==> src/rtl/mc_ctrl_pkg.sv <==
// mc_ctrl_pkg: shared constants for the multi-cycle MIPS main controller.
//   - state_t   : controller states (JR exists only when MC_JR_EN is defined)
//   - OP_* / FUNCT_JR : opcode and funct constants
//   - ALUOP_*, REGDST_*, MTR_*, SRCB_*, PCSRC_* : datapath select encodings
//   - ctrl_t    : packed control vector produced by mc_ctrl_outdec
//   - op_legal(): true for every opcode the core implements
// Optional feature macro: MC_JR_EN (adds the jr instruction).
package mc_ctrl_pkg;

  typedef enum logic [3:0] {
    FETCH,
    DECODE,
    MEM_ADDR,
    MEM_RD,
    MEM_WB,
    MEM_WR,
    R_EXEC,
    R_WB,
    I_EXEC,
    I_WB,
    BRANCH,
    JUMP,
`ifdef MC_JR_EN
    JAL,
    JR
`else
    JAL
`endif
  } state_t;

  localparam logic [5:0] OP_RTYPE = 6'b000000;
  localparam logic [5:0] OP_LW    = 6'b100011;
  localparam logic [5:0] OP_SW    = 6'b101011;
  localparam logic [5:0] OP_BEQ   = 6'b000100;
  localparam logic [5:0] OP_ADDI  = 6'b001000;
  localparam logic [5:0] OP_SLTI  = 6'b001010;
  localparam logic [5:0] OP_J     = 6'b000010;
  localparam logic [5:0] OP_JAL   = 6'b000011;
  localparam logic [5:0] FUNCT_JR = 6'b001000;

  localparam logic [1:0] ALUOP_ADD   = 2'd0;
  localparam logic [1:0] ALUOP_SUB   = 2'd1;
  localparam logic [1:0] ALUOP_FUNCT = 2'd2;
  localparam logic [1:0] ALUOP_SLT   = 2'd3;

  localparam logic [1:0] REGDST_RT = 2'd0;
  localparam logic [1:0] REGDST_RD = 2'd1;
  localparam logic [1:0] REGDST_RA = 2'd2;

  localparam logic [1:0] MTR_ALUOUT = 2'd0;
  localparam logic [1:0] MTR_MDR    = 2'd1;
  localparam logic [1:0] MTR_PC     = 2'd2;

  localparam logic [1:0] SRCB_BREG    = 2'd0;
  localparam logic [1:0] SRCB_FOUR    = 2'd1;
  localparam logic [1:0] SRCB_IMM     = 2'd2;
  localparam logic [1:0] SRCB_IMM_SH2 = 2'd3;

  localparam logic [1:0] PCSRC_ALU    = 2'd0;
  localparam logic [1:0] PCSRC_JUMP   = 2'd1;
  localparam logic [1:0] PCSRC_ALUOUT = 2'd2;
  localparam logic [1:0] PCSRC_AREG   = 2'd3;

  typedef struct packed {
    logic       pc_write;
    logic       pc_cond;
    logic       i_or_d;
    logic       mem_read;
    logic       mem_write;
    logic       ir_write;
    logic       reg_write;
    logic       alu_src_a;
    logic [1:0] reg_dst;
    logic [1:0] mem_to_reg;
    logic [1:0] alu_src_b;
    logic [1:0] alu_op;
    logic [1:0] pc_src;
    logic       instr_done;
    logic       illegal_op;
  } ctrl_t;

  function automatic logic op_legal(input logic [5:0] op);
    case (op)
      OP_RTYPE, OP_LW, OP_SW, OP_BEQ,
      OP_ADDI, OP_SLTI, OP_J, OP_JAL: return 1'b1;
      default:                        return 1'b0;
    endcase
  endfunction

endpackage

==> src/rtl/mc_ctrl_outdec.sv <==
// mc_ctrl_outdec: combinational state -> control vector decoder (Moore outputs).
//   state   in  current controller state
//   is_slti in  I-type flag latched in DECODE (1 = slti, 0 = addi)
//   op_bad  in  current opcode is unsupported; only consulted in DECODE
//   ctrl    out full datapath control vector
// Optional feature macro: MC_JR_EN (JR state decode).
import mc_ctrl_pkg::*;

module mc_ctrl_outdec (
  input  state_t state,
  input  logic   is_slti,
  input  logic   op_bad,
  output ctrl_t  ctrl
);

  always_comb begin
    ctrl = '0;
    case (state)
      FETCH: begin
        ctrl.mem_read  = 1'b1;
        ctrl.ir_write  = 1'b1;
        ctrl.alu_src_b = SRCB_FOUR;
        ctrl.alu_op    = ALUOP_ADD;
        ctrl.pc_src    = PCSRC_ALU;
        ctrl.pc_write  = 1'b1;
      end
      DECODE: begin
        // Branch target precomputed into ALUout; illegal opcodes retire here.
        ctrl.alu_src_b  = SRCB_IMM_SH2;
        ctrl.alu_op     = ALUOP_ADD;
        ctrl.illegal_op = op_bad;
        ctrl.instr_done = op_bad;
      end
      MEM_ADDR: begin
        ctrl.alu_src_a = 1'b1;
        ctrl.alu_src_b = SRCB_IMM;
        ctrl.alu_op    = ALUOP_ADD;
      end
      MEM_RD: begin
        ctrl.mem_read = 1'b1;
        ctrl.i_or_d   = 1'b1;
      end
      MEM_WB: begin
        ctrl.reg_write  = 1'b1;
        ctrl.reg_dst    = REGDST_RT;
        ctrl.mem_to_reg = MTR_MDR;
        ctrl.instr_done = 1'b1;
      end
      MEM_WR: begin
        ctrl.mem_write  = 1'b1;
        ctrl.i_or_d     = 1'b1;
        ctrl.instr_done = 1'b1;
      end
      R_EXEC: begin
        ctrl.alu_src_a = 1'b1;
        ctrl.alu_src_b = SRCB_BREG;
        ctrl.alu_op    = ALUOP_FUNCT;
      end
      R_WB: begin
        ctrl.reg_write  = 1'b1;
        ctrl.reg_dst    = REGDST_RD;
        ctrl.mem_to_reg = MTR_ALUOUT;
        ctrl.instr_done = 1'b1;
      end
      I_EXEC: begin
        ctrl.alu_src_a = 1'b1;
        ctrl.alu_src_b = SRCB_IMM;
        ctrl.alu_op    = is_slti ? ALUOP_SLT : ALUOP_ADD;
      end
      I_WB: begin
        ctrl.reg_write  = 1'b1;
        ctrl.reg_dst    = REGDST_RT;
        ctrl.mem_to_reg = MTR_ALUOUT;
        ctrl.instr_done = 1'b1;
      end
      BRANCH: begin
        ctrl.alu_src_a  = 1'b1;
        ctrl.alu_src_b  = SRCB_BREG;
        ctrl.alu_op     = ALUOP_SUB;
        ctrl.pc_cond    = 1'b1;
        ctrl.pc_src     = PCSRC_ALUOUT;
        ctrl.instr_done = 1'b1;
      end
      JUMP: begin
        ctrl.pc_write   = 1'b1;
        ctrl.pc_src     = PCSRC_JUMP;
        ctrl.instr_done = 1'b1;
      end
      JAL: begin
        // PC already holds PC+4 from FETCH: that is the return address.
        ctrl.reg_write  = 1'b1;
        ctrl.reg_dst    = REGDST_RA;
        ctrl.mem_to_reg = MTR_PC;
        ctrl.pc_write   = 1'b1;
        ctrl.pc_src     = PCSRC_JUMP;
        ctrl.instr_done = 1'b1;
      end
`ifdef MC_JR_EN
      JR: begin
        ctrl.pc_write   = 1'b1;
        ctrl.pc_src     = PCSRC_AREG;
        ctrl.instr_done = 1'b1;
      end
`endif
      default: ctrl = '0;
    endcase
  end

endmodule

==> src/rtl/multicycle_controller.sv <==
// multicycle_controller: Moore main control FSM for the multi-cycle MIPS core.
//   clk, rst      : clock, synchronous active-high reset
//   opCode        : IR[31:26]; only consulted in DECODE
//   funct         : IR[5:0]; present only with MC_JR_EN
//   pcWrite .. PCSrc : datapath enables / selects
//   instrDone     : pulse in the last state of each instruction
//   illegalOp     : pulse in DECODE for an unsupported opcode
// Optional feature macro: MC_JR_EN (jr support, adds funct port and JR state).
import mc_ctrl_pkg::*;

module multicycle_controller (
  input  logic       clk,
  input  logic       rst,
  input  logic [5:0] opCode,
`ifdef MC_JR_EN
  input  logic [5:0] funct,
`endif
  output logic       pcWrite,
  output logic       pcConditional,
  output logic       IorD,
  output logic       memRead,
  output logic       memWrite,
  output logic       IRWrite,
  output logic       regWrite,
  output logic       ALUSrcA,
  output logic [1:0] regDst,
  output logic [1:0] memtoreg,
  output logic [1:0] ALUSrcB,
  output logic [1:0] ALUOp,
  output logic [1:0] PCSrc,
  output logic       instrDone,
  output logic       illegalOp
);

  state_t state, state_next;
  logic   is_slti;   // I-type flavour, captured in DECODE
  logic   is_load;   // lw vs sw, captured in DECODE so MEM_ADDR never reads opCode
  logic   op_bad;
  ctrl_t  ctrl, ctrl_out;

  assign op_bad = !op_legal(opCode);

  // State register and DECODE-time flags
  always_ff @(posedge clk) begin
    if (rst) begin
      state   <= FETCH;
      is_slti <= 1'b0;
      is_load <= 1'b0;
    end else begin
      state <= state_next;
      if (state == DECODE) begin
        is_slti <= (opCode == OP_SLTI);
        is_load <= (opCode == OP_LW);
      end
    end
  end

  // Next-state logic
  always_comb begin
    state_next = FETCH;
    case (state)
      FETCH:  state_next = DECODE;
      DECODE: begin
        case (opCode)
          OP_LW, OP_SW:     state_next = MEM_ADDR;
`ifdef MC_JR_EN
          OP_RTYPE:         state_next = (funct == FUNCT_JR) ? JR : R_EXEC;
`else
          OP_RTYPE:         state_next = R_EXEC;
`endif
          OP_BEQ:           state_next = BRANCH;
          OP_ADDI, OP_SLTI: state_next = I_EXEC;
          OP_J:             state_next = JUMP;
          OP_JAL:           state_next = JAL;
          default:          state_next = FETCH;
        endcase
      end
      MEM_ADDR: state_next = is_load ? MEM_RD : MEM_WR;
      MEM_RD:   state_next = MEM_WB;
      R_EXEC:   state_next = R_WB;
      I_EXEC:   state_next = I_WB;
      default:  state_next = FETCH;  // every terminal state returns to FETCH
    endcase
  end

  // Output decode
  mc_ctrl_outdec u_outdec (
    .state   (state),
    .is_slti (is_slti),
    .op_bad  (op_bad),
    .ctrl    (ctrl)
  );

  // Nothing reaches the datapath while reset is held, even mid-instruction.
  assign ctrl_out = rst ? '0 : ctrl;

  assign pcWrite       = ctrl_out.pc_write;
  assign pcConditional = ctrl_out.pc_cond;
  assign IorD          = ctrl_out.i_or_d;
  assign memRead       = ctrl_out.mem_read;
  assign memWrite      = ctrl_out.mem_write;
  assign IRWrite       = ctrl_out.ir_write;
  assign regWrite      = ctrl_out.reg_write;
  assign ALUSrcA       = ctrl_out.alu_src_a;
  assign regDst        = ctrl_out.reg_dst;
  assign memtoreg      = ctrl_out.mem_to_reg;
  assign ALUSrcB       = ctrl_out.alu_src_b;
  assign ALUOp         = ctrl_out.alu_op;
  assign PCSrc         = ctrl_out.pc_src;
  assign instrDone     = ctrl_out.instr_done;
  assign illegalOp     = ctrl_out.illegal_op;

endmodule

==> config.mk <==
export PLATFORM = asap7
export DESIGN_NAME = multicycle_controller
export DESIGN_NICKNAME = d
export VERILOG_FILES = /design/src/rtl/mc_ctrl_pkg.sv /design/src/rtl/mc_ctrl_outdec.sv /design/src/rtl/multicycle_controller.sv
export SDC_FILE = /design/constraint.sdc
export NUM_CORES = 1
export LEC_CHECK = 0
export BUFFER_PORTS_ARGS = -buffer_cell BUFx2_ASAP7_75t_R
export CORE_UTILIZATION = 37
export CORNER = BC
export CTS_CLUSTER_SIZE = 25
export DETAILED_ROUTE_END_ITERATION = 12
export SYNTH_ARGS = -nofsm -noshare
export SYNTH_HDL_FRONTEND = slang
export SYNTH_SLANG_ARGS = --single-unit
==> constraint.sdc <==
# times in ps, capacitances in fF
create_clock -name clk -period 215 [get_ports clk]
set_input_delay 43 -clock clk [delete_from_list [all_inputs] [get_ports clk]]
set_output_delay 43 -clock clk [all_outputs]
set_load 2 [all_outputs]
==> asap7_excerpts/config.mk <==
# Excerpt of asap7/config.mk
# The design's config.mk overrides what is set with ?=.
export DONT_USE_CELLS          = *x1p*_ASAP7* *xp*_ASAP7*
export DONT_USE_CELLS          += SDF* ICG*
export IO_PLACER_H             ?= M4
export IO_PLACER_V             ?= M5
export PLACE_DENSITY ?= 0.60
export MIN_ROUTING_LAYER       ?= M2
export MIN_CLK_ROUTING_LAYER   ?= M4
export MAX_ROUTING_LAYER       ?= M7
==> asap7_excerpts/tech.lef <==
# Excerpt of asap7/lef/asap7_tech_1x_201209.lef
LAYER M1
  TYPE ROUTING ;
  DIRECTION VERTICAL ;
  PITCH 0.036 ;
  WIDTH 0.018 ;
END M1
LAYER M2
  TYPE ROUTING ;
  DIRECTION HORIZONTAL ;
  WIDTH 0.018 ;
  PITCH 0.045 0.036 ;
END M2
LAYER M3
  TYPE ROUTING ;
  DIRECTION VERTICAL ;
  PITCH 0.036 ;
  WIDTH 0.018 ;
END M3
LAYER M4
  TYPE ROUTING ;
  DIRECTION HORIZONTAL ;
  PITCH 0.048 ;
  WIDTH 0.024 ;
END M4
LAYER M5
  TYPE ROUTING ;
  DIRECTION VERTICAL ;
  PITCH 0.048 ;
  WIDTH 0.024 ;
END M5
LAYER M6
  TYPE ROUTING ;
  DIRECTION HORIZONTAL ;
  PITCH 0.064 ;
  WIDTH 0.032 ;
END M6
LAYER M7
  TYPE ROUTING ;
  DIRECTION VERTICAL ;
  PITCH 0.064 ;
  WIDTH 0.032 ;
  TYPE ROUTING ;
  DIRECTION VERTICAL ;
END M7
# Excerpt of asap7/lef/asap7sc7p5t_28_R_1x_220121a.lef
SITE asap7sc7p5t
  CLASS CORE ;
  SIZE 0.054 BY 0.270 ;
END asap7sc7p5t
==> asap7_excerpts/setRC.tcl <==
# Excerpt of asap7/setRC.tcl
# kohm/um and fF/um, for estimates until the routed wires are extracted.
set_layer_rc -layer M2 -resistance 4.62311E-02 -capacitance 1.84542E-01
set_layer_rc -layer M3 -resistance 3.63251E-02 -capacitance 1.53955E-01
set_layer_rc -layer M4 -resistance 2.03083E-02 -capacitance 1.89434E-01
set_layer_rc -layer M5 -resistance 1.93005E-02 -capacitance 1.71593E-01
set_layer_rc -layer M6 -resistance 1.18619E-02 -capacitance 1.76146E-01
set_layer_rc -layer M7 -resistance 1.25311E-02 -capacitance 1.47030E-01
set_wire_rc -signal -resistance 3.23151E-02 -capacitance 1.73323E-01
set_wire_rc -clock -resistance 5.13971E-02 -capacitance 1.44549E-01
==> asap7_excerpts/cells.lib <==
/* Excerpt of the cell library that the flow read, with its values unchanged. Cells: for some kinds
   of gate, the type with the most instances after synthesis. It also covers part of the worst setup
   path after layout. Delay tables are given for some arcs of that path, cut to the rows and columns
   near its slews and loads. Of an arc's conditions, only those that set its delay on the path are
   kept. Units and nominal conditions, the same in each file, are given once. Other cells,
   attributes and tables are omitted. */
/* asap7/lib/NLDM/asap7sc7p5t_AO_RVT_FF_nldm_211120.lib.gz */
library (asap7sc7p5t_AO_RVT_FF_nldm_211120) {
  delay_model : table_lookup;
  capacitive_load_unit (1,ff);
  leakage_power_unit : "1pW";
  time_unit : "1ps";
  voltage_unit : "1V";
  input_threshold_pct_fall : 50;
  input_threshold_pct_rise : 50;
  nom_temperature : 0;
  nom_voltage : 0.77;
  output_threshold_pct_fall : 50;
  output_threshold_pct_rise : 50;
  slew_lower_threshold_pct_fall : 10;
  slew_lower_threshold_pct_rise : 10;
  slew_upper_threshold_pct_fall : 90;
  slew_upper_threshold_pct_rise : 90;
  operating_conditions (PVT_0P77V_0C) {
    process : 1;
    temperature : 0;
    voltage : 0.77;
  }
  lu_table_template (delay_template_7x7_x1) {
    variable_1 : input_net_transition;
    variable_2 : total_output_net_capacitance;
  }
  cell (AO32x1_ASAP7_75t_R) {
    area : 0.11664;
    pin (Y) {
      direction : output;
      function : "(A1 * A2 * A3) + (B1 * B2)";
      timing () {
        related_pin : "B1";
        timing_sense : positive_unate;
        timing_type : combinational;
        when : "(A1 * A2 * !A3 * B2)";
        cell_rise (delay_template_7x7_x1) {
          index_1 ("5, 10, 20");
          index_2 ("0.72, 1.44");
          values ( \
            "16.8329, 19.613", \
            "18.3232, 21.0975", \
            "20.9916, 23.7609" \
          );
        }
      }
    }
    pin (A1) {
      direction : input;
      capacitance : 0.555933;
    }
    pin (A2) {
      direction : input;
      capacitance : 0.469737;
    }
    pin (A3) {
      direction : input;
      capacitance : 0.517448;
    }
    pin (B1) {
      direction : input;
      capacitance : 0.485909;
    }
    pin (B2) {
      direction : input;
      capacitance : 0.443089;
    }
  }
}
/* asap7/lib/NLDM/asap7sc7p5t_INVBUF_RVT_FF_nldm_220122.lib.gz */
library (asap7sc7p5t_INVBUF_RVT_FF_nldm_211120) {
  lu_table_template (delay_template_7x7_x1) {
    variable_1 : input_net_transition;
    variable_2 : total_output_net_capacitance;
  }
  cell (BUFx2_ASAP7_75t_R) {
    area : 0.0729;
    leakage_power () {
      value : 86.9786;
    }
    pin (Y) {
      direction : output;
      function : "A";
    }
    pin (A) {
      direction : input;
      capacitance : 0.577042;
    }
  }
  cell (INVx1_ASAP7_75t_R) {
    area : 0.04374;
    leakage_power () {
      value : 32.6162;
    }
    pin (Y) {
      direction : output;
      function : "!A";
      timing () {
        related_pin : "A";
        timing_sense : negative_unate;
        timing_type : combinational;
        cell_rise (delay_template_7x7_x1) {
          index_1 ("10, 20, 40");
          index_2 ("1.44, 2.88");
          values ( \
            "8.77241, 12.5882", \
            "11.5546, 16.0743", \
            "15.3862, 21.4407" \
          );
        }
      }
    }
    pin (A) {
      direction : input;
      capacitance : 0.683716;
    }
  }
}
/* asap7/lib/NLDM/asap7sc7p5t_SIMPLE_RVT_FF_nldm_211120.lib.gz */
library (asap7sc7p5t_SIMPLE_RVT_FF_nldm_250407) {
  lu_table_template (delay_template_7x7) {
    variable_1 : input_net_transition;
    variable_2 : total_output_net_capacitance;
  }
  cell (AND2x2_ASAP7_75t_R) {
    area : 0.08748;
    cell_leakage_power : 91.3895;
    leakage_power () {
      value : 91.3895;
    }
    pin (Y) {
      direction : output;
      function : "(A * B)";
      timing () {
        related_pin : "B";
        timing_sense : positive_unate;
        timing_type : combinational;
        cell_rise (delay_template_7x7) {
          index_1 ("10, 20, 40");
          index_2 ("2.88, 5.76, 11.52");
          values ( \
            "18.5079, 22.8394, 30.7643", \
            "21.1732, 25.5252, 33.439", \
            "24.7497, 29.1523, 37.1895" \
          );
        }
      }
    }
    pin (A) {
      direction : input;
      capacitance : 0.565527;
    }
    pin (B) {
      direction : input;
      capacitance : 0.577011;
    }
  }
}
/* asap7/lib/NLDM/asap7sc7p5t_SEQ_RVT_FF_nldm_220123.lib */
library (asap7sc7p5t_SEQ_RVT_FF_nldm_220123) {
  lu_table_template (delay_template_7x7) {
    variable_1 : input_net_transition;
    variable_2 : total_output_net_capacitance;
  }
  cell (DFFHQNx1_ASAP7_75t_R) {
    area : 0.2916;
    pin (QN) {
      direction : output;
      function : "IQN";
      timing () {
        related_pin : "CLK";
        timing_sense : non_unate;
        timing_type : rising_edge;
        cell_fall (delay_template_7x7) {
          index_1 ("5, 10");
          index_2 ("2.88, 5.76, 11.52");
          values ( \
            "41.5655, 50.4255, 65.2031", \
            "43.095, 51.954, 66.7169" \
          );
        }
      }
    }
    pin (CLK) {
      direction : input;
      capacitance : 0.52201;
    }
    pin (D) {
      direction : input;
      capacitance : 0.62135;
    }
    ff (IQN,IQNN) {
      clocked_on : "CLK";
      next_state : "!D";
    }
  }
}
Word level (Yosys, flattened, before mapping)
Cells that the tools add are included.
{"block": "word_totals", "ff_bits": 6, "latchBits": 0, "ramBits": 0, "rom_bits": 0, "inputBits": 8, "output_inout_bits": 20, "elab_cells": 54, "n_memories": 0}
{"block": "op_classes", "add_sub_neg": 0, "mul": 0, "div_mod_pow": 0, "magnitude_cmp": 0, "eq_ne": 19, "shift": 0, "n_mux": 19, "bitwise": 0, "n_reduce_logical": 13}
{"cell": "4-bit one-hot mux with 6 select lines", "count": 3}
{"cell": "4-bit == test, second input constant", "count": 5}
{"cell": "20-bit two-way mux", "count": 1}
{"cell": "4-bit by 3-bit == test with 1-bit output, second input constant", "count": 4}
{"cell": "6-bit by 2-bit == test with 1-bit output, second input constant", "count": 2}
{"cell": "6-bit by 4-bit == test with 1-bit output, second input constant", "count": 2}
{"cell": "6-bit == test, second input constant", "count": 2}
{"cell": "4-bit one-hot mux with 3 select lines", "count": 1}
{"cell": "1-bit two-way mux", "count": 10}
{"cell": "2-bit OR reduction", "count": 5}
{"cell": "4-bit by 2-bit == test with 1-bit output, second input constant", "count": 2}
{"cell": "4-bit OR reduction", "count": 2}
{"cell": "8-bit OR reduction", "count": 1}
{"cell": "7-bit OR reduction", "count": 1}
{"cell": "6-bit by 3-bit == test with 1-bit output, second input constant", "count": 1}
{"cell": "6-bit logical NOT", "count": 1}
{"cell": "4-bit by 1-bit == test with 1-bit output, second input constant", "count": 1}
{"cell": "4-bit logical NOT", "count": 1}
{"cell": "2-bit one-hot mux with 2 select lines", "count": 1}
{"cell": "3-bit two-way mux", "count": 1}
{"cell": "3-bit OR reduction", "count": 1}
{"cell": "2-bit two-way mux", "count": 1}
{"cell": "1-bit one-hot mux with 2 select lines", "count": 1}
{"cell": "1-bit logical NOT", "count": 1}

Depth between registers and ports, before layout
{"block": "depth", "ltp_word": 6, "ltp_mapped": 6, "depth_no_buf": 4}

Cells and area by module
Synthesis repeated with hierarchy kept, for this count alone.
{"block": "unflattened", "hier_cells": 134, "hier_area_um2": 13.836}
{"mod": "multicycle_controller", "n_inst": 1, "cells_each": 88, "area_each_um2": 8.908}
{"mod": "mc_ctrl_outdec", "n_inst": 1, "cells_each": 46, "area_each_um2": 4.928}

Least setup slack after synthesis
No wires, ideal clock.
{"block": "synth_timing", "path_kind": "input-to-output", "from": "input opCode[0]", "to": "output instrDone", "arrival_time_ps": 149.3, "t_required_ps": 172.0, "slack_ps": 22.7, "stages": 5, "cell_sequence": "BUFx6f > OR3x1 > OR4x1 > AND5x1 > AO32x1"}
{"block": "synth_between", "elab_chain_len": 6, "word_cells_on_any_way": 13, "cone_classes": "eq/ne: 7; mux: 3; reduce/logical: 3"}
{"element": "start: declaration", "line_no": "multicycle_controller.sv:14", "source": "input logic [5:0] opCode,"}
{"element": "6-bit by 4-bit == test with 1-bit output, or another cell as far along", "line_no": "mc_ctrl_pkg.sv:83", "source": "case (op)"}
{"element": "8-bit OR reduction *", "line_no": "mc_ctrl_pkg.sv:83"}
{"element": "1-bit two-way mux *", "line_no": "mc_ctrl_pkg.sv:83"}
{"element": "1-bit logical NOT *", "line_no": "multicycle_controller.sv:41", "source": "assign op_bad = !op_legal(opCode);"}
{"element": "1-bit one-hot mux with 2 select lines *", "line_no": "mc_ctrl_outdec.sv:18", "source": "case (state)"}
{"element": "20-bit two-way mux *", "line_no": "multicycle_controller.sv:95", "source": "assign ctrl_out = rst ? '0 : ctrl;"}
{"element": "end: declaration", "line_no": "multicycle_controller.sv:31", "source": "output logic instrDone,"}
Mark *: on every way between the ends. The rest lies on a longest branch, timed or not.

Worst setup path in the final report
{"block": "layout_timing", "from": "register state[1]", "to": "output ALUOp[1]"}
{"block": "layout_between", "elab_chain_len": 3, "word_cells_on_any_way": 8, "cone_classes": "eq/ne: 5; mux: 2; reduce/logical: 1"}
{"element": "start: declaration", "line_no": "multicycle_controller.sv:35", "source": "state_t state, state_next;"}
{"element": "start signal: assignment", "line_no": "multicycle_controller.sv:50", "source": "state <= state_next;"}
{"element": "4-bit == test, or another cell as far along", "line_no": "mc_ctrl_outdec.sv:18"}
{"element": "4-bit one-hot mux with 6 select lines *", "line_no": "mc_ctrl_outdec.sv:18"}
{"element": "20-bit two-way mux *", "line_no": "multicycle_controller.sv:95"}
{"element": "end: declaration", "line_no": "multicycle_controller.sv:29", "source": "output logic [1:0] ALUOp,"}
Marked as above.

Use of the excerpt's cells after synthesis
{"lib_cell": "INVx1", "count": 11, "area_um2": 0.481}
{"lib_cell": "BUFx2", "count": 10, "area_um2": 0.729}
{"lib_cell": "AND2x2", "count": 8, "area_um2": 0.700}
{"lib_cell": "DFFHQNx1", "count": 6, "area_um2": 1.750}
{"lib_cell": "AO32x1", "count": 3, "area_um2": 0.350}
{"lib_cell": "types not in the excerpt (24)", "count": 72, "area_um2": 7.888}
{"lib_cell": "all cells", "count": 110, "area_um2": 11.897}

Slew, load and delay along the final worst setup path
Extracted parasitics: loads include the wires, and delays are computed at the effective capacitance, not at the whole load.
{"block": "layout_launch", "path_kind": "reg-to-output", "launch_clock_arrival_ps": 26.0}
{"lib_cell": "DFFHQNx1", "arc": "CLK->QN", "edges": "rise->fall", "wire_delay_in_ps": 0.0, "in_slew_ps": 9.0, "output_load_fF": 3.60, "arc_delay_ps": 44.8}
{"lib_cell": "INVx1", "arc": "A->Y", "edges": "fall->rise", "wire_delay_in_ps": 0.3, "in_slew_ps": 29.0, "output_load_fF": 2.72, "arc_delay_ps": 17.8}
{"lib_cell": "AND2x2", "arc": "B->Y", "edges": "rise->rise", "wire_delay_in_ps": 0.2, "in_slew_ps": 23.0, "output_load_fF": 5.16, "arc_delay_ps": 25.0}
{"lib_cell": "AO32x1", "arc": "B1->Y", "edges": "rise->rise", "wire_delay_in_ps": 0.3, "in_slew_ps": 20.0, "output_load_fF": 0.83, "arc_delay_ps": 21.4}
{"lib_cell": "AND3x1", "arc": "C->Y", "edges": "rise->rise", "wire_delay_in_ps": 0.1, "in_slew_ps": 10.8, "output_load_fF": 0.61, "arc_delay_ps": 17.5}
{"lib_cell": "BUFx2", "arc": "A->Y", "edges": "rise->rise", "wire_delay_in_ps": 0.0, "in_slew_ps": 8.6, "output_load_fF": 2.09, "arc_delay_ps": 14.9}
{"block": "layout_capture", "arrival_time_ps": 168.4, "t_required_ps": 172.0, "slack_ps": 3.6}

==> impl_metrics.toml <==
[status]
run_status = "finished, final reports clean"

[timing]
clock_skew_ps = 0.841
worst_slack_ps = 3.60
relSlewSlack = 0.893
finalSetupViolCount = 0
slew_violations = 0
fmax_ghz = 4.73
rsz0062_at_grt = "yes"
finalSetupTns_ps = 0
timing_worst_slew_pin_value_ps = 34.1
hold_ws_ps = 39.5
timing.final.crit_period_ps = 211
hold_viol = 0
fin_crit_sh = 0.983

[synthesis]
synth.yosys.seq_area_share = 0.147
yosys_warnings = 1
async_flop_share = 0
yosysTopAreaCell = "DFFHQNx1"
yosys.area_share.adder = 0
synthFlopType = "DFFHQNx1"
ys_ff_latch = 6
syn_area_um2 = 11.9
synth_top_area_share = 0.147
yosys-top-cells-area = "DFFHQNx1, BUFx2, AND2x2, AND3x1, AND4x1"
synth_compound_area_frac = 0.249
synth.distinct_cells = 29
yosys.area_share.simple = 0.420
synth_comb_area_leader = "simple AND/OR/NAND/NOR gates"
synthXorXnorAreaFrac = 0.0404
syn_inst = 110
synth.avg_cell_area_um2 = 0.108
syn_nets = 118

[min_path]
hold_class = "input port to flip-flop"

[power_and_ir_drop]
swShare = 0.331
p_int_mw = 0.0906
p_sw_mw = 0.0448
power_density_nw_per_um2 = 8520
total_leakage_power_nw = 11.1
seqPwrFrac = 0.331
vdd_ir_drop_max_uv = 3190
clockPowerShare = 0.244
combPwrFrac = 0.425

[worst_setup_path]
critPathSlowestCell = "DFFHQNx1"
endpoint_kind = "output pin"
crit_chain = "INVx1 -> AND2x2 -> AO32x1 -> AND3x1 -> BUFx2"
crit_family = "flip-flops"
critical_path.max_stage_delay_ps = 45
crit_fanout = 7
path_class = "flip-flop to output pin"
startpoint_type = "flip-flop"
arrival_ps = 168
cp.required_ps = 172
path_buf_inv = 2

[final_layout]
final_common_cell = "BUFx2"
seq_area_um2 = 1.75
drive_gt1_frac = 0.531
num_antenna_cells = 0
final_cell_mix = "BUFx2, BUFx3, INVx1"
final_util = 0.524
multi_input_area_um2 = 8.44
layout.cells.non_filler = 185
synthToLayoutAreaGrowth_pct = 33.6
nFillCells = 199
final_nets = 155

[die]
die_y_um = 7.67
die_x_um = 7.67
die_area_um2 = 58.8
io_pins = 28
core_um2 = 30.3
initial_core_util = 0.392
std_cell_rows = 20

[placement]
place_ws_ps = 7.46
gp_congestion = 0.457
hpwl_um = 218
io_buffers = 27
dp_cells = 177

[clock_tree]
cts_buffers = 3
clkTransAtPathRegs_ps = 9
cts_root_buffer = "BUFx2"
clkSinkCount = 6
clk-insertion-delay-late_ps = 26
ctsHtreeMaxLevel = 1
hold_buffers = 0
clk_path_buf_depth = 2
cts_tree = "done"

[run]
max_cap_viol_count = 0

[drt]
vias = 1107
avgViaCountPerCell = 5.98
wire_per_inst_um = 1.46
detail_route.first_pass.iterations = 2
drc = 0
ant_nets = 0
routed_wl_um = 270
drtIter0Drc = 20

[global_routing]
grt_pass1_wl_um = 438
grt-ovfl-total = 0
grt_max_degree = 13
grtUsageTotal = 0.0559
grt_pass1_vias = 1003
[sequential cells by signal, summed over array words and instances (netlist names)]
signal and count:
state 4, is_load 1, is_slti 1
[path summary, 6_finish.rpt]
| kind | start | end | slack (ps) | depth (start not counted) |
|---|---|---|---|---|
| worst max-delay path | state[1] | ALUOp[1] | 4 | 5 |
| worst min-delay path | rst | is_slti | 40 | 3 |
| worst max register to register | state[0] | state[0] | 28 | 6 |
| worst min register to register | is_load | is_load | 54 | 2 |
[repair_timing]
item / CTS / global route
pin swaps: 0 / 1
setup buffers: 0 / 5
endpoints found under the setup margin: 3 / 5
resized for setup: 2 / 5
[synth_stat cells, types with 2 or more instances]
cell	count
AND2x2	8
AND3x1	8
AND4x1	6
AND5x1	5
AO22x1	2
AO31x2	2
AO32x1	3
AOI21x1	3
BUFx2	10
BUFx6f	2
DFFHQNx1	6
INVx1	11
NAND2x1	7
NOR2x1	3
OA211x2	5
OA21x2	3
OAI21x1	2
OR2x2	5
OR3x1	7
OR4x1	2
XNOR2x2	2
[logic make-up after synthesis]
logic type | Yosys count
xor gates and xnor gates | 3
DFF | 6
and+or+nand+nor | 53
AOI/OAI and AO/OA | 23
buffers and inverters | 25
[layout make-up]
cell class	instances	area share
multi-input combinational	79	0.531
clock buffer	3	0.0138
inverter	12	0.0385
tap	40	0.0734
sequential	6	0.110
timing repair buffer	45	0.233
[worst register-to-register path: cells and delay by family, from the launching register on]
kind | cells | stage delay [ps]
simple gates | 2 | 68
buf+inv | 3 | 47
flops | 1 | 44
compound gates | 1 | 20
[power groups by stage]
stage	clock network (mW)	logic [mW]	registers, mW
floorplan	0	0.0403	0.0454
global placement	0	0.0522	0.0457
detailed placement	0	0.0526	0.0457
CTS	0.0334	0.0533	0.0448
global route	0.0353	0.0597	0.0448
finish	0.0330	0.0576	0.0448
[routing by layer]
layer,wire [um],global-route usage
M2,113,0.123
M3,126,0.113
M4,24,0.0247
M5,6,0.0108
M6,0,0
M7,0,0
[through the flow]
| step | area [um^2] | total power, mW |
|---|---|---|
| 2_1_floorplan | 11.9 | 0.0857 |
| 3_3_place_gp | 15.1 | 0.0979 |
| 3_5_place_dp | 15.1 | 0.0983 |
| 4_1_cts | 15.3 | 0.131 |
| 5_1_grt | 15.9 | 0.140 |
| 6_report | 15.9 | 0.135 |
Power figures use the tool's default switching activity.
